===== src/rtl/seq_microstep_p_if.sv =====
// seq_microstep_p_if: panel-control inputs and phase/status outputs of the
// microstep sequencer. Signal prefixes are from the sequencer's point of
// view (i_ = into the sequencer, o_ = out of it). NEXEC must match the
// sequencer instance it is connected to.
interface seq_microstep_p_if #(
  parameter int NEXEC = 6
);
  localparam int NPH = 4 + NEXEC;
  localparam int SW  = $clog2(2 * NPH);

  // panel controls and sequencing inputs
  logic             i_clear;
  logic             i_run;
  logic             i_halt;
  logic             i_stepm;
  logic             i_stepi;
  logic [1:0]       i_seqtype;
  logic             i_wait;

  // step counter, phase clocks, strobes and status
  logic [SW-1:0]    o_step;
  logic             o_ph1;
  logic             o_ph2;
  logic [3:0]       o_ck_pre;
  logic [3:0]       o_stb_pre;
  logic [NEXEC-1:0] o_ck_ex;
  logic [NEXEC-1:0] o_stb_ex;
  logic             o_running;
  logic             o_instr_end;

  // front-panel / control side
  modport master (
    output i_clear, i_run, i_halt, i_stepm, i_stepi, i_seqtype, i_wait,
    input  o_step, o_ph1, o_ph2, o_ck_pre, o_stb_pre, o_ck_ex, o_stb_ex,
           o_running, o_instr_end
  );

  // sequencer side
  modport slave (
    input  i_clear, i_run, i_halt, i_stepm, i_stepi, i_seqtype, i_wait,
    output o_step, o_ph1, o_ph2, o_ck_pre, o_stb_pre, o_ck_ex, o_stb_ex,
           o_running, o_instr_end
  );
endinterface


===== src/rtl/seq_microstep_p.sv =====
// seq_microstep_p: parametrised PDP-8 microstep sequencer.
// Steps through FETCH / AUTOINC1 / AUTOINC2 / INDIRECT / EX1..EXn phases,
// two steps per phase, under run/halt/single-instruction/single-microstep
// control. Optional feature macro: SEQ_WAIT_EN (memory wait-state
// stretching on strobe steps); without it the WAIT input is ignored.
module seq_microstep_p #(
  parameter int NEXEC = 6
) (
  input logic              i_clk,
  input logic              i_rst,
  seq_microstep_p_if.slave bus
);

  localparam int NPH  = 4 + NEXEC;
  localparam int LAST = 2 * NPH - 1;
  localparam int SW   = $clog2(2 * NPH);

  localparam logic [SW-1:0] LAST_STEP = SW'(LAST);

  localparam logic [1:0] S_IDLE  = 2'd0;
  localparam logic [1:0] S_RUN   = 2'd1;
  localparam logic [1:0] S_INSTR = 2'd2;
  localparam logic [1:0] S_MICRO = 2'd3;

  logic [SW-1:0]    r_step;
  logic [1:0]       r_state;
  logic             r_halt_pend;
  logic             r_instr_end;
  logic             r_prev_run;
  logic             r_prev_halt;
  logic             r_prev_stepm;
  logic             r_prev_stepi;

  logic             w_run_edge;
  logic             w_halt_edge;
  logic             w_stepm_edge;
  logic             w_stepi_edge;
  logic             w_stall;
  logic             w_adv;
  logic             w_wrap;
  logic [SW-1:0]    w_step_adv;
  logic [SW-1:0]    w_step_next;
  logic [1:0]       w_state_next;
  logic             w_halt_pend_next;
  logic             w_instr_end_next;
  logic [SW-2:0]    w_phase;
  logic [3:0]       w_ck_pre;
  logic [3:0]       w_stb_pre;
  logic [NEXEC-1:0] w_ck_ex;
  logic [NEXEC-1:0] w_stb_ex;

  assign w_run_edge   = bus.i_run   & ~r_prev_run;
  assign w_halt_edge  = bus.i_halt  & ~r_prev_halt;
  assign w_stepm_edge = bus.i_stepm & ~r_prev_stepm;
  assign w_stepi_edge = bus.i_stepi & ~r_prev_stepi;

`ifdef SEQ_WAIT_EN
  // memory wait only stretches strobe (odd) steps
  assign w_stall = bus.i_wait & r_step[0];
`else
  // WAIT is accepted on the port but never stalls the sequence
  assign w_stall = bus.i_wait & 1'b0;
`endif

  assign w_adv  = (r_state != S_IDLE) && !w_stall;
  assign w_wrap = w_adv && (r_step == LAST_STEP);

  // successor step: step 1 branches on SEQTYPE, LAST wraps to FETCH
  always_comb begin
    w_step_adv = r_step + SW'(1);
    if (r_step == LAST_STEP) begin
      w_step_adv = '0;
    end else if (r_step == SW'(1)) begin
      if (bus.i_seqtype[1])      w_step_adv = SW'(2);
      else if (bus.i_seqtype[0]) w_step_adv = SW'(6);
      else                       w_step_adv = SW'(8);
    end
  end

  // next step counter, control state and halt request
  always_comb begin
    w_step_next      = r_step;
    w_state_next     = r_state;
    w_halt_pend_next = r_halt_pend;
    w_instr_end_next = 1'b0;

    // CLEAR ends the instruction immediately and beats both advance and WAIT
    if (bus.i_clear) begin
      w_step_next      = '0;
      w_instr_end_next = 1'b1;
    end else if (w_adv) begin
      w_step_next      = w_step_adv;
      w_instr_end_next = w_wrap;
    end

    case (r_state)
      S_RUN: begin
        if (bus.i_clear) begin
          if (r_halt_pend) begin
            w_state_next     = S_IDLE;
            w_halt_pend_next = 1'b0;
          end else begin
            w_halt_pend_next = w_halt_edge;
          end
        end else if (w_wrap && (r_halt_pend || w_halt_edge)) begin
          w_state_next     = S_IDLE;
          w_halt_pend_next = 1'b0;
        end else begin
          w_halt_pend_next = r_halt_pend | w_halt_edge;
        end
      end
      S_INSTR: begin
        if (bus.i_clear || w_wrap) w_state_next = S_IDLE;
      end
      S_MICRO: begin
        if (bus.i_clear || w_adv) w_state_next = S_IDLE;
      end
      default: begin
        // idle: run beats step-instruction beats step-microstep; halt ignored
        if (w_run_edge)        w_state_next = S_RUN;
        else if (w_stepi_edge) w_state_next = S_INSTR;
        else if (w_stepm_edge) w_state_next = S_MICRO;
      end
    endcase
  end

  // state registers, edge-detect history and instruction-end pulse
  always_ff @(posedge i_clk or posedge i_rst) begin
    if (i_rst) begin
      r_step       <= '0;
      r_state      <= S_IDLE;
      r_halt_pend  <= 1'b0;
      r_instr_end  <= 1'b0;
      r_prev_run   <= 1'b0;
      r_prev_halt  <= 1'b0;
      r_prev_stepm <= 1'b0;
      r_prev_stepi <= 1'b0;
    end else begin
      r_step       <= w_step_next;
      r_state      <= w_state_next;
      r_halt_pend  <= w_halt_pend_next;
      r_instr_end  <= w_instr_end_next;
      r_prev_run   <= bus.i_run;
      r_prev_halt  <= bus.i_halt;
      r_prev_stepm <= bus.i_stepm;
      r_prev_stepi <= bus.i_stepi;
    end
  end

  // phase index is the step with the strobe bit dropped
  assign w_phase = r_step[SW-1:1];

  genvar gi;
  generate
    for (gi = 0; gi < 4; gi++) begin : g_pre
      assign w_ck_pre[gi]  = (w_phase == (SW-1)'(gi));
      assign w_stb_pre[gi] = w_ck_pre[gi] & r_step[0];
    end
    for (gi = 0; gi < NEXEC; gi++) begin : g_ex
      assign w_ck_ex[gi]  = (w_phase == (SW-1)'(gi + 4));
      assign w_stb_ex[gi] = w_ck_ex[gi] & r_step[0];
    end
  endgenerate

  assign bus.o_step      = r_step;
  assign bus.o_ph1       = ~r_step[0];
  assign bus.o_ph2       = r_step[0];
  assign bus.o_ck_pre    = w_ck_pre;
  assign bus.o_stb_pre   = w_stb_pre;
  assign bus.o_ck_ex     = w_ck_ex;
  assign bus.o_stb_ex    = w_stb_ex;
  assign bus.o_running   = (r_state != S_IDLE);
  assign bus.o_instr_end = r_instr_end;

endmodule

===== src/flat_wrapper.sv =====
// flat-port wrapper written by rule: the top's interface ports become plain ports
module seq_microstep_p_flat 
#(
  parameter int NEXEC = 6
)
  (i_clk, i_rst, bus_i_clear, bus_i_run, bus_i_halt, bus_i_stepm, bus_i_stepi, bus_i_seqtype, bus_i_wait, bus_o_step, bus_o_ph1, bus_o_ph2, bus_o_ck_pre, bus_o_stb_pre, bus_o_ck_ex, bus_o_stb_ex, bus_o_running, bus_o_instr_end);
  seq_microstep_p_if #(.NEXEC(NEXEC)) bus_i ();
  input logic i_clk;
  input logic i_rst;
  input wire logic [$bits(bus_i.i_clear)-1:0] bus_i_clear;
  input wire logic [$bits(bus_i.i_run)-1:0] bus_i_run;
  input wire logic [$bits(bus_i.i_halt)-1:0] bus_i_halt;
  input wire logic [$bits(bus_i.i_stepm)-1:0] bus_i_stepm;
  input wire logic [$bits(bus_i.i_stepi)-1:0] bus_i_stepi;
  input wire logic [$bits(bus_i.i_seqtype)-1:0] bus_i_seqtype;
  input wire logic [$bits(bus_i.i_wait)-1:0] bus_i_wait;
  output wire logic [$bits(bus_i.o_step)-1:0] bus_o_step;
  output wire logic [$bits(bus_i.o_ph1)-1:0] bus_o_ph1;
  output wire logic [$bits(bus_i.o_ph2)-1:0] bus_o_ph2;
  output wire logic [$bits(bus_i.o_ck_pre)-1:0] bus_o_ck_pre;
  output wire logic [$bits(bus_i.o_stb_pre)-1:0] bus_o_stb_pre;
  output wire logic [$bits(bus_i.o_ck_ex)-1:0] bus_o_ck_ex;
  output wire logic [$bits(bus_i.o_stb_ex)-1:0] bus_o_stb_ex;
  output wire logic [$bits(bus_i.o_running)-1:0] bus_o_running;
  output wire logic [$bits(bus_i.o_instr_end)-1:0] bus_o_instr_end;
  assign bus_i.i_clear = bus_i_clear;
  assign bus_i.i_run = bus_i_run;
  assign bus_i.i_halt = bus_i_halt;
  assign bus_i.i_stepm = bus_i_stepm;
  assign bus_i.i_stepi = bus_i_stepi;
  assign bus_i.i_seqtype = bus_i_seqtype;
  assign bus_i.i_wait = bus_i_wait;
  assign bus_o_step = bus_i.o_step;
  assign bus_o_ph1 = bus_i.o_ph1;
  assign bus_o_ph2 = bus_i.o_ph2;
  assign bus_o_ck_pre = bus_i.o_ck_pre;
  assign bus_o_stb_pre = bus_i.o_stb_pre;
  assign bus_o_ck_ex = bus_i.o_ck_ex;
  assign bus_o_stb_ex = bus_i.o_stb_ex;
  assign bus_o_running = bus_i.o_running;
  assign bus_o_instr_end = bus_i.o_instr_end;
  seq_microstep_p #(.NEXEC(NEXEC)) u_core (.i_clk(i_clk), .i_rst(i_rst), .bus(bus_i));
endmodule

===== config.mk =====
export PLATFORM = ihp-sg13g2
export DESIGN_NAME = seq_microstep_p_flat
export DESIGN_NICKNAME = d
export VERILOG_FILES = /design/src/rtl/seq_microstep_p_if.sv /design/src/rtl/seq_microstep_p.sv /design/src/flat_wrapper.sv
export SDC_FILE = /design/constraint.sdc
export NUM_CORES = 1
export LEC_CHECK = 0
export BUFFER_PORTS_ARGS = -buffer_cell sg13g2_buf_4
export CORE_AREA = 17 17 80 83
export DETAILED_ROUTE_END_ITERATION = 10
export DIE_AREA = 0 0 97 100
export GPL_TIMING_DRIVEN = 0
export PLACE_DENSITY_LB_ADDON = 0.15
export SYNTH_ARGS = -nofsm -noshare
export SYNTH_HDL_FRONTEND = slang
export SYNTH_SLANG_ARGS = --single-unit

===== constraint.sdc =====
create_clock -name i_clk -period 2.5 [get_ports i_clk]
set_clock_uncertainty 0.15 [all_clocks]
set_input_delay 0.5 -clock i_clk [delete_from_list [all_inputs] [get_ports i_clk]]
set_output_delay 0.5 -clock i_clk [all_outputs]
set_load 0.01 [all_outputs]

### Yosys cells after proc, flatten, opt, wreduce, memory -nomap -nowiden

Index checks and enable logic that the tools add are counted.

| storage, ports and cells | value |
|---|---|
| memory bits (writable) | 0 |
| ROM bits | 0 |
| memories kept | 0 |
| flip-flop bits (word level) | 13 |
| output and inout bits | 29 |
| input bits | 10 |
| latch bits | 0 |

| cells by class | value |
|---|---|
| div/mod/pow operators | 0 |
| order comparisons | 0 |
| add/subtract/negate cells | 1 |
| reduce and logical (&&, ||, !) cells | 10 |
| $mul | 0 |
| bitwise gates (word level) | 20 |
| equality and inequality tests | 18 |
| shifts and indexed selects | 0 |
| multiplexer cells | 20 |

Operator list:

| kind | number |
|---|---|
| 2-to-1 mux 5 bit | 5 |
| equality test 4 x 3 -> 1 bit (second input constant) | 4 |
| 2-to-1 mux 2 bit | 8 |
| AND 1 bit | 14 |
| equality test 4 x 2 -> 1 bit (second input constant) | 2 |
| equality test 4 bit (second input constant) | 2 |
| inequality test 3 x 2 -> 1 bit (second input constant) | 2 |
| one-hot mux 2 bit (3 select lines) | 1 |
| nonzero test 6 bit | 1 |
| adder 5 x 1 -> 5 bit (second input constant) | 1 |
| equality test 5 x 1 -> 1 bit (second input constant) | 1 |
| equality test 5 bit (second input constant) | 1 |
| 2-to-1 mux 1 bit | 5 |
| NOT 1 bit | 5 |
| AND reduction 5 bit | 1 |
| equality test 2 bit (second input constant) | 2 |
| equality test 4 x 1 -> 1 bit (second input constant) | 1 |
| logical NOT 4 bit | 1 |
| 2-to-1 mux 4 bit | 1 |
| inequality test 2 x 1 -> 1 bit (second input constant) | 2 |
| nonzero test 2 bit | 2 |
| logical OR 1 bit | 3 |
| equality test 2 x 1 -> 1 bit (second input constant) | 1 |
| logical AND 1 bit | 2 |
| bitwise OR 1 bit | 1 |

### Longest topological paths before layout

Gate-level depths: netlist (run 1).

| logic depth | value |
|---|---|
| depth in word-level cells | 7 |
| gate-level depth with buffers | 6 |

### Least setup slack after synthesis (run 1)

Ideal clock, no wire load.

| timing | value |
|---|---|
| kind | register -> output |
| start point | register u_core.r_step[1] (netlist: u_core.bus.o_step[1]) |
| end point | output port bus_o_stb_ex[0] |
| stages on the path, launching flop included | 6 |
| required time | 1.850 ns |
| data arrival time | 0.702 ns |
| setup slack | 1.148 ns |
| path through | dfrbpq_1 buf_8 or2_1 buf_4 or2_2 nor2_1 |

| on the way | value |
|---|---|
| longest elaborated chain between the ends | 2 |

RTL lines:

| item | RTL line | source |
|---|---|---|
| start: declaration | seq_microstep_p.sv:25 | `logic [SW-1:0] r_step;` |
| start signal: assignment | seq_microstep_p.sv:139 | `r_step <= w_step_next;` |
| equality test 4 x 3 -> 1 bit | seq_microstep_p.sv:160 | `assign w_ck_ex[gi] = (w_phase == (SW-1)'(gi + 4));` |
| AND 1 bit | seq_microstep_p.sv:161 | `assign w_stb_ex[gi] = w_ck_ex[gi] & r_step[0];` |
| end: declaration | flat_wrapper.sv:23 | `output wire logic [$bits(bus_i.o_stb_ex)-1:0] bus_o_stb_ex;` |

No other way between the ends.

### Worst setup path in the final report (run 1)

| timing | value |
|---|---|
| start point | register u_core.r_step[1] (netlist: u_core.bus.o_step[1]) |
| end point | output port bus_o_stb_ex[2] |

Same word-level chain as after synthesis.

==> flow_summary.yaml, run 1 <==
status:
  outcome: "finished, final reports clean"
min_path:
  hold_class: "flop to flop"
clock_tree:
  htree_num_levels: 1
  cts_max_path_buffers: 2
  clk_latency_ns: 0.17
  cts_root_buf: "buf_2"
  cts_resized: 0
  clk_pin_slew_worst_paths_ns: 0.08
  cts_hold_buf: 0
  cts_sinks: 13
  numCtsBuffers: 3
  cts_setup_buffers: 0
  tritoncts: "done"
power_and_ir_drop:
  clkPwrFrac_pct: 9.7
  power_density_mw_per_mm2: 342
  switching_power_uw: 188
  power_uw: 692
  switching_share_pct: 27.1
  p_int_uw: 504
  ir_drop_v: 0.00252
  pwr-share-comb_pct: 39.1
  seqPwrFrac_pct: 51.2
  leakagePower_uw: 0.122
routing:
  postRouteAntennaNets: 0
  metal4_length_um: 23
  drt_iter0_drc: 28
  drt_pass1_iterations: 4
  vias_per_cell: 5.31
  wl_um: 3190
  wl_metal2_um: 1790
  vias: 754
  wl_metal3_um: 1380
  route.detailed.drc: 0
  wl_per_cell_um: 22.5
worst_setup_path:
  cp-end-kind: "primary output"
  critPathMaxFanout: 8
  worst_setup_path_start_kind: "flop"
  required_ns: 1.85
  crit_arrival_ns: 1.17
  critical_path_class: "flop to primary output"
global_routing:
  gr-usage-all-layers_pct: 4.87
  grt_antenna_before_repair: 0
  grt_max_degree: 9
  grt_overflow_total: 0
  grt_pass1_vias: 798
  grt_first_pass_wirelength_um: 5080
synthesis:
  netlist_instances: 95
  synth_top_area_share_pct: 45.0
  netlist_area_mm2: 0.00142
  yosys.area_share.xor_xnor_pct: 1.03
  synth_comb_area_leader: "simple AND/OR/NAND/NOR gates"
  yosysTopAreaCell: "dfrbpq_1"
  yosysUniqueCellTypes: 27
  synth-simple-area-share_pct: 36.9
  avgSynthCellArea_um2: 14.9
  ys_seq_area_share_pct: 45.0
  post-synth-top-count-cell: "nor2_1"
  synth-compound-area-share_pct: 9.48
  syn_nets: 105
  synth_mux_area_share_pct: 1.28
  netlist_top_cells_area: "dfrbpq_1 (45%), nor2_1 (12%), nand2b_1 (5.8%)"
  synth_ff_type: "dfrbpq_1"
  yosys_warnings: 1
  yosys-top-cells-count: "nor2_1 (23), dfrbpq_1 (13), nand2b_1 (9), a21oi_1 (7), nand2_1 (7)"
  ys_seq_elements: 13
layout:
  utilization_pct: 53.6
  seqCellArea_um2: 637
  area_growth_pct: 42.8
  fin_nets: 153
  multiInputGateArea_um2: 689
  drive_gt1_share_pct: 33.8
  num_antenna_cells: 0
  fill_cells: 229
placement:
  hpwl_um: 2730
  portBuffers: 36
  place_ws_ns: 0.894
  routabilityCongestion: 0.464
floorplan:
  nWellTaps: 0
  die_area_mm2: 0.00970
  row_count: 16
  core_mm2: 0.00377
  initial_core_util_pct: 37.5
  io_pins: 39
  die_w_um: 97
  fp.dieH_um: 100
timing:
  period_minus_slack_ns: 1.82
  maxSlewViolCount: 0
  fmax_mhz: 550
  hold_viol: 0
  hold_slack_ns: 0.155
  worst_slack_ns: 0.680
  grt_setup_unrepaired: "no"
  drv_fanout: 0
  max-slew-margin-rel_pct: 91.0
  tns_ns: 0
  setup_violations: 0
  tightestPinTransition_ns: 0.227
  fin_crit_sh_pct: 72.8
flow_run:
  maxCapViolCount: 0
## cell usage in the layout, fill, tap and decap left out, types with 2 or more instances in the layout
| master | instances |
|---|---|
| a21oi_1 | 7 |
| a221oi_1 | 2 |
| and2_1 | 2 |
| buf_1 | 9 |
| buf_2 | 3 |
| buf_4 | 38 |
| dfrbpq_1 | 13 |
| inv_1 | 5 |
| nand2_1 | 7 |
| nand2b_1 | 9 |
| nor2_1 | 23 |
| nor2b_1 | 3 |
| nor4_2 | 2 |
| o21ai_1 | 2 |
| or2_1 | 3 |
| or2_2 | 2 |
## routing by layer
| layer | track usage, % | part of all wire, % |
|---|---|---|
| Metal4 | 0 | 0.72 |
| Metal2 | 12.6 | 56 |
| Metal3 | 7.63 | 43 |
| Metal5 | 0 | 0 |
## state kept, by name, indices dropped and copies added, names as in the netlist
register                cells
u_core.bus.o_step           5
u_core.r_state              2
u_core.bus.o_instr_end      1
u_core.r_halt_pend          1
u_core.r_prev_halt          1
u_core.r_prev_run           1
u_core.r_prev_stepi         1
u_core.r_prev_stepm         1
## logic make-up (layout without fill, tap and decap cells)
group	after synthesis	count (layout)
xor gates and xnor gates	1	1
muxes	1	1
buffers and inverters	9	56
AOI/OAI and AO/OA	13	13
DFF	13	13
and+or+nand+nor	58	58
## worst max-delay path, cell delays in order, from the launching register on
cell and delay [ns]:
dfrbpq_1 0.22, buf_8 0.08, buf_1 0.13, or2_1 0.13, buf_4 0.09, or2_2 0.15
nor2_1 0.08, buf_4 0.11
## worst paths after layout
check,start,to,slack [ns],depth (start not counted)
max in group asynchronous,i_rst,u_core.bus.o_instr_end,1.52,3
worst min-delay path,u_core.r_state[1],u_core.r_state[0],0.16,1
worst max-delay path,u_core.bus.o_step[1],bus_o_stb_ex[2],0.68,7
min in group asynchronous,i_rst,u_core.bus.o_step[4],0.57,3
worst min register to register,u_core.r_state[1],u_core.r_state[0],0.16,1
worst max register to register,u_core.bus.o_step[1],u_core.bus.o_step[3],1.25,7
## cell type report
type	instances	share of cell area, %
plain buffers	5	3.32
inverters	4	1.08
flip-flops and latches	13	31.5
clock inverters	1	0.269
clock buffers	3	1.35
multi-input cells	73	34.1
repair buffers	43	28.4
## power by group through the flow
stage	clock [µW]	sequential (µW)	combinational, µW
2_1_floorplan	0	359	152
3_3_place_gp	0	362	261
3_5_place_dp	0	361	274
4_1_cts	68.7	354	275
5_1_grt	78.1	358	298
6_report	66.8	354	271
## through the flow
stage	cells	cell area [µm²]
floorplan	95	1420
finish	142	2020
global placement	131	1940
detailed placement	138	1990
global route	142	2020
CTS	142	2020
Power figures use the tool's default switching activity.
==> run 2: changes to the inputs <==
Clock period 2.5 ns to 1.5 ns, I/O delays scaled along.
==> flow_summary.yaml, run 2 (same netlist as run 1, synthesis figures left out) <==
status:
  outcome: "finished, final reports clean"
worst_setup_path:
  worst_setup_path_start_kind: "flop"
  critical-path-top-delay-family: "simple AND/OR/NAND/NOR gates"
  cp_cell_sequence: "buf_2, nor2_2, nand2_1, nor3_1, buf_4"
  cp-end-kind: "primary output"
  critical_path.max_stage_delay_ns: 0.21
  crit_arrival_ns: 0.96
  required_ns: 1.05
  slowest_stage: "dfrbpq_1"
  critical_path_class: "flop to primary output"
  critPathMaxFanout: 8
  path_buf_inv: 2
power_and_ir_drop:
  ir_drop_v: 0.00498
  power_density_mw_per_mm2: 562
  leakagePower_uw: 0.119
clock_tree:
  cts_max_path_buffers: 2
  cts_root_buf: "buf_2"
  htree_num_levels: 1
  clk_latency_ns: 0.18
  cts_sinks: 13
  numCtsBuffers: 3
  clk_pin_slew_worst_paths_ns: 0.08
  tritoncts: "done"
  cts_hold_buf: 0
global_routing:
  grt_max_degree: 9
  grt_overflow_total: 0
  gr-usage-all-layers_pct: 4.98
  grt_first_pass_wirelength_um: 5200
  grt_antenna_before_repair: 0
  grt_pass1_vias: 810
timing:
  hold_viol: 0
  fin_crit_sh_pct: 93.9
  fmax_mhz: 710
  worst_slack_ns: 0.0920
  period_minus_slack_ns: 1.41
  maxSlewViolCount: 0
  tightestPinTransition_ns: 0.227
  grt_setup_unrepaired: "no"
  max-slew-margin-rel_pct: 90.9
  tns_ns: 0
  setup_violations: 0
  drv_fanout: 0
routing:
  vias: 770
  wl_per_cell_um: 23.1
  postRouteAntennaNets: 0
  vias_per_cell: 5.31
  route.detailed.drc: 0
  drt_pass1_iterations: 3
  wl_um: 3350
  drt_iter0_drc: 16
layout:
  fill_cells: 227
  largest_register_ffs: 5
  area_growth_pct: 47.8
  drive_gt1_share_pct: 39.3
  final_common_cell: "buf_4"
  fin_nets: 156
  utilization_pct: 55.4
  final_cell_mix: "buf_4 (34), nor2_1 (18), dfrbpq_1 (12)"
  num_antenna_cells: 0
placement:
  place_ws_ns: 0.0940
  hpwl_um: 2730
  routabilityCongestion: 0.464
  portBuffers: 36
flow_run:
  maxCapViolCount: 0
floorplan:
  row_count: 16
  die_w_um: 97
  fp.dieH_um: 100
  io_pins: 39
  initial_core_util_pct: 37.5
  core_mm2: 0.00377
  nWellTaps: 0
  die_area_mm2: 0.00970
min_path:
  hold_class: "input port to flop"
## run 2: cell types whose count changed in the layout (fill, tap and decap cells not counted)
cell | before | now
nor2_1 | 23 | 18
buf_4 | 38 | 34
nand2_1 | 7 | 6
nor2_2 | 0 | 5
buf_1 | 9 | 10
dfrbpq_2 | 0 | 1
buf_2 | 3 | 6
nand2_2 | 0 | 1
dfrbpq_1 | 13 | 12
buf_8 | 1 | 4
## run 2: per-stage QoR
stage / hold slack [ns] / power, µW / area [µm²] / std cells
after floorplan: 0.105 / 852 / 1420 / 95
after global placement: 0.117 / 1040 / 1940 / 131
after detailed placement: 0.129 / 1060 / 1990 / 138
after CTS: 0.0522 / 1190 / 2080 / 143
after global routing: 0.0326 / 1240 / 2090 / 145
final: 0.0534 / 1180 / 2090 / 145
## run 2: path summary, 6_finish.rpt
| kind | start | endpoint | slack (ns) | cells after the start |
|---|---|---|---|---|
| worst max-delay path | u_core.bus.o_step[2] | bus_o_stb_ex[4] | 0.09 | 5 |
| worst min-delay path | bus_i_halt | u_core.r_prev_halt | 0.05 | 1 |
| worst max register to register | u_core.bus.o_step[1] | u_core.bus.o_step[3] | 0.33 | 6 |
| worst min register to register | u_core.r_state[1] | u_core.r_state[0] | 0.16 | 1 |
| max in group asynchronous | i_rst | u_core.bus.o_instr_end | 0.72 | 3 |
| min in group asynchronous | i_rst | u_core.bus.o_step[4] | 0.37 | 3 |
## run 2: metal layers
| layer | up-vias | track usage [%] | wire length [µm] |
|---|---|---|---|
| Metal3 | 2 | 7.79 | 1410 |
| Metal1 | 421 | - | - |
| Metal2 | 347 | 12.9 | 1940 |
| Metal5 | - | 0 | 0 |
| Metal4 | 0 | 0 | 2 |
## run 2: timing repair
action,CTS,global route
setup buffers,2,3
endpoints found under the setup margin,5,13
pin swaps,4,3
gates cloned,0,0
resized for setup,13,4
## run 2: cell type report
class	count	area, µm²	area share (%)
clock inverters	1	5.44	0.260
plain buffers	3	29.0	1.39
multi-input cells	73	711	34.0
inverters	4	21.8	1.04
repair buffers	48	659	31.5
clock buffers	3	27.2	1.30
flip-flops and latches	13	639	30.5
## run 2: power by group
group / total [µW] / internal [µW] / switching [µW]
clock: 112 / 42.3 / 70.1
sequential: 591 / 552 / 39.7
combinational: 471 / 254 / 217
total: 1180 / 848 / 327
==> run 3: changes to the inputs <==
--- a/config.mk
+++ b/config.mk
@@ -12,4 +12,5 @@
 export GPL_TIMING_DRIVEN = 0
 export PLACE_DENSITY_LB_ADDON = 0.15
+export REMOVE_ABC_BUFFERS = 1
 export SYNTH_ARGS = -nofsm -noshare
 export SYNTH_HDL_FRONTEND = slang
--- a/constraint.sdc
+++ b/constraint.sdc
@@ -3,3 +3,3 @@
 set_input_delay 0.3 -clock i_clk [delete_from_list [all_inputs] [get_ports i_clk]]
 set_output_delay 0.3 -clock i_clk [all_outputs]
-set_load 0.01 [all_outputs]
+set_load 0.1 [all_outputs]
==> flow_summary.yaml, run 3 (same netlist as run 1, synthesis figures left out) <==
power_and_ir_drop:
  power_density_mw_per_mm2: 723
  leakagePower_uw: 0.121
  clkPwrFrac_pct: 7.1
  switching_power_uw: 676
  seqPwrFrac_pct: 38.2
  pwr-share-comb_pct: 54.6
  ir_drop_v: 0.00658
  switching_share_pct: 43.9
  p_int_uw: 862
layout:
  final_cell_area_mm2: 0.00213
  final_common_cell: "buf_4"
  final_cell_mix: "buf_4 (29), nor2_1 (15), dfrbpq_1 (12)"
  drive_gt1_share_pct: 43.6
  largest_register_ffs: 5
  stdcell_count: 140
  fin_nets: 151
  num_antenna_cells: 0
  area_growth_pct: 50.3
floorplan:
  row_count: 16
  fp.dieH_um: 100
  die_w_um: 97
  die_area_mm2: 0.00970
  core_mm2: 0.00377
  io_pins: 39
  initial_core_util_pct: 37.5
  nWellTaps: 0
clock_tree:
  tritoncts: "done"
  numCtsBuffers: 3
  cts_max_path_buffers: 2
  clk_latency_ns: 0.17
  cts_root_buf: "buf_2"
  cts_hold_buf: 0
  cts_sinks: 13
  htree_num_levels: 1
  clk_pin_slew_worst_paths_ns: 0.07
global_routing:
  grt_first_pass_wirelength_um: 4890
  gr-usage-all-layers_pct: 4.75
  grt_pass1_vias: 757
  grt_antenna_before_repair: 0
  grt_max_degree: 9
  grt_overflow_total: 0
worst_setup_path:
  critical_path.max_stage_delay_ns: 0.20
  worst_setup_path_start_kind: "flop"
  r2r_end: "u_core.bus.o_step[3]"
  critical_path_class: "flop to primary output"
  slowest_stage: "dfrbpq_1"
  cp-end-kind: "primary output"
  crit_arrival_ns: 0.99
  reg2reg_from: "u_core.bus.o_step[1]"
  critPathMaxFanout: 8
  required_ns: 1.05
  r2r_slack_ns: 0.30
  r2r_cells: 6
  cp_cell_sequence: "buf_2, or2_2, nor2_1, buf_4"
placement:
  placed_cells: 134
  hpwl_um: 2590
  routabilityCongestion: 0.475
  place_area_mm2: 0.00194
  portBuffers: 37
min_path:
  hold_class: "input port to flop"
  hold_depth: 1
  min_to: "u_core.r_prev_run"
  worstHoldStart: "bus_i_run"
routing:
  vias: 739
  drt_pass1_iterations: 4
  vias_per_cell: 5.28
  wl_per_cell_um: 23.2
  route.detailed.drc: 0
  postRouteAntennaNets: 0
  drt_iter0_drc: 46
  wl_um: 3240
timing:
  drv_fanout: 0
  maxSlewViolCount: 0
  tightestPinTransition_ns: 0.218
  setup_violations: 0
  tns_ns: 0
  fmax_mhz: 694
  max-slew-margin-rel_pct: 91.3
  fin_crit_sh_pct: 96.1
  hold_viol: 0
  period_minus_slack_ns: 1.44
status:
  outcome: "finished, final reports clean"
flow_run:
  maxCapViolCount: 0
-- run 3: cell types whose count changed in the layout (fill, tap and decap cells not counted), sizes merged --
cell / change
buf: -5
-- run 3: worst max-delay path by stage --
stage	from	end	slack, ns	cells after the start
after floorplan	u_core.bus.o_step[0]	bus_o_stb_ex[4]	-1.50	2
after global placement	u_core.bus.o_step[1]	bus_o_stb_pre[2]	0.15	4
after detailed placement	u_core.bus.o_step[1]	bus_o_stb_pre[2]	0.07	5
after CTS	u_core.bus.o_step[1]	bus_o_stb_pre[2]	-0.003	5
after global routing	u_core.bus.o_step[2]	bus_o_ck_pre[1]	-0.02	4
final	u_core.bus.o_step[2]	bus_o_ck_pre[1]	0.06	4
-- run 3: cell type report --
class,count,area [µm²]
Timing Repair Buffer,46,713
Fill cell,219,1650
Inverter,4,21.8
Multi-Input combinational cell,73,720
Clock inverter,1,5.44
Sequential cell,13,639
Clock buffer,3,27.2
-- run 3: power by group through the flow --
stage / registers [µW] / logic [µW] / clock network [µW]
after floorplan: 724 / 437 / 0
after global placement: 613 / 740 / 0
after detailed placement: 599 / 766 / 0
after CTS: 591 / 784 / 115
after global routing: 596 / 883 / 127
final: 588 / 840 / 110
-- run 3: worst max-delay path, delay by kind of cell (launching register included) --
| family | cells | cell delay [ns] |
|---|---|---|
| flops | 1 | 0.20 |
| buf+inv | 2 | 0.31 |
| simple gates | 2 | 0.30 |
-- run 3: repair_timing --
action	CTS	global route
endpoints found under the setup margin	9	17
cloned	0	0
setup buffers	1	1
endpoints found under the hold margin	0	0
gates resized for setup	10	17
pin swaps	1	0
-- run 3: routing by layer --
metal | track usage, % | routed length [µm] | vias up
Metal5 | 0 | 0 | -
Metal4 | 0 | 8 | 0
Metal3 | 7.10 | 1240 | 2
Metal2 | 12.7 | 1990 | 326
Metal1 | - | - | 411
-- run 3: through the flow --
| step | total power (µW) | utilization, % | hold WS [ns] | worst slack (ns) |
|---|---|---|---|---|
| after floorplan | 1160 | - | 0.105 | -1.50 |
| after global placement | 1350 | 50.0 | 0.124 | 0.148 |
| after detailed placement | 1360 | 51.3 | 0.127 | 0.0676 |
| after CTS | 1490 | 54.0 | 0.0538 | -0.00311 |
| after global routing | 1610 | 56.3 | 0.0387 | -0.0223 |
| final | 1540 | 56.3 | 0.0589 | 0.0592 |
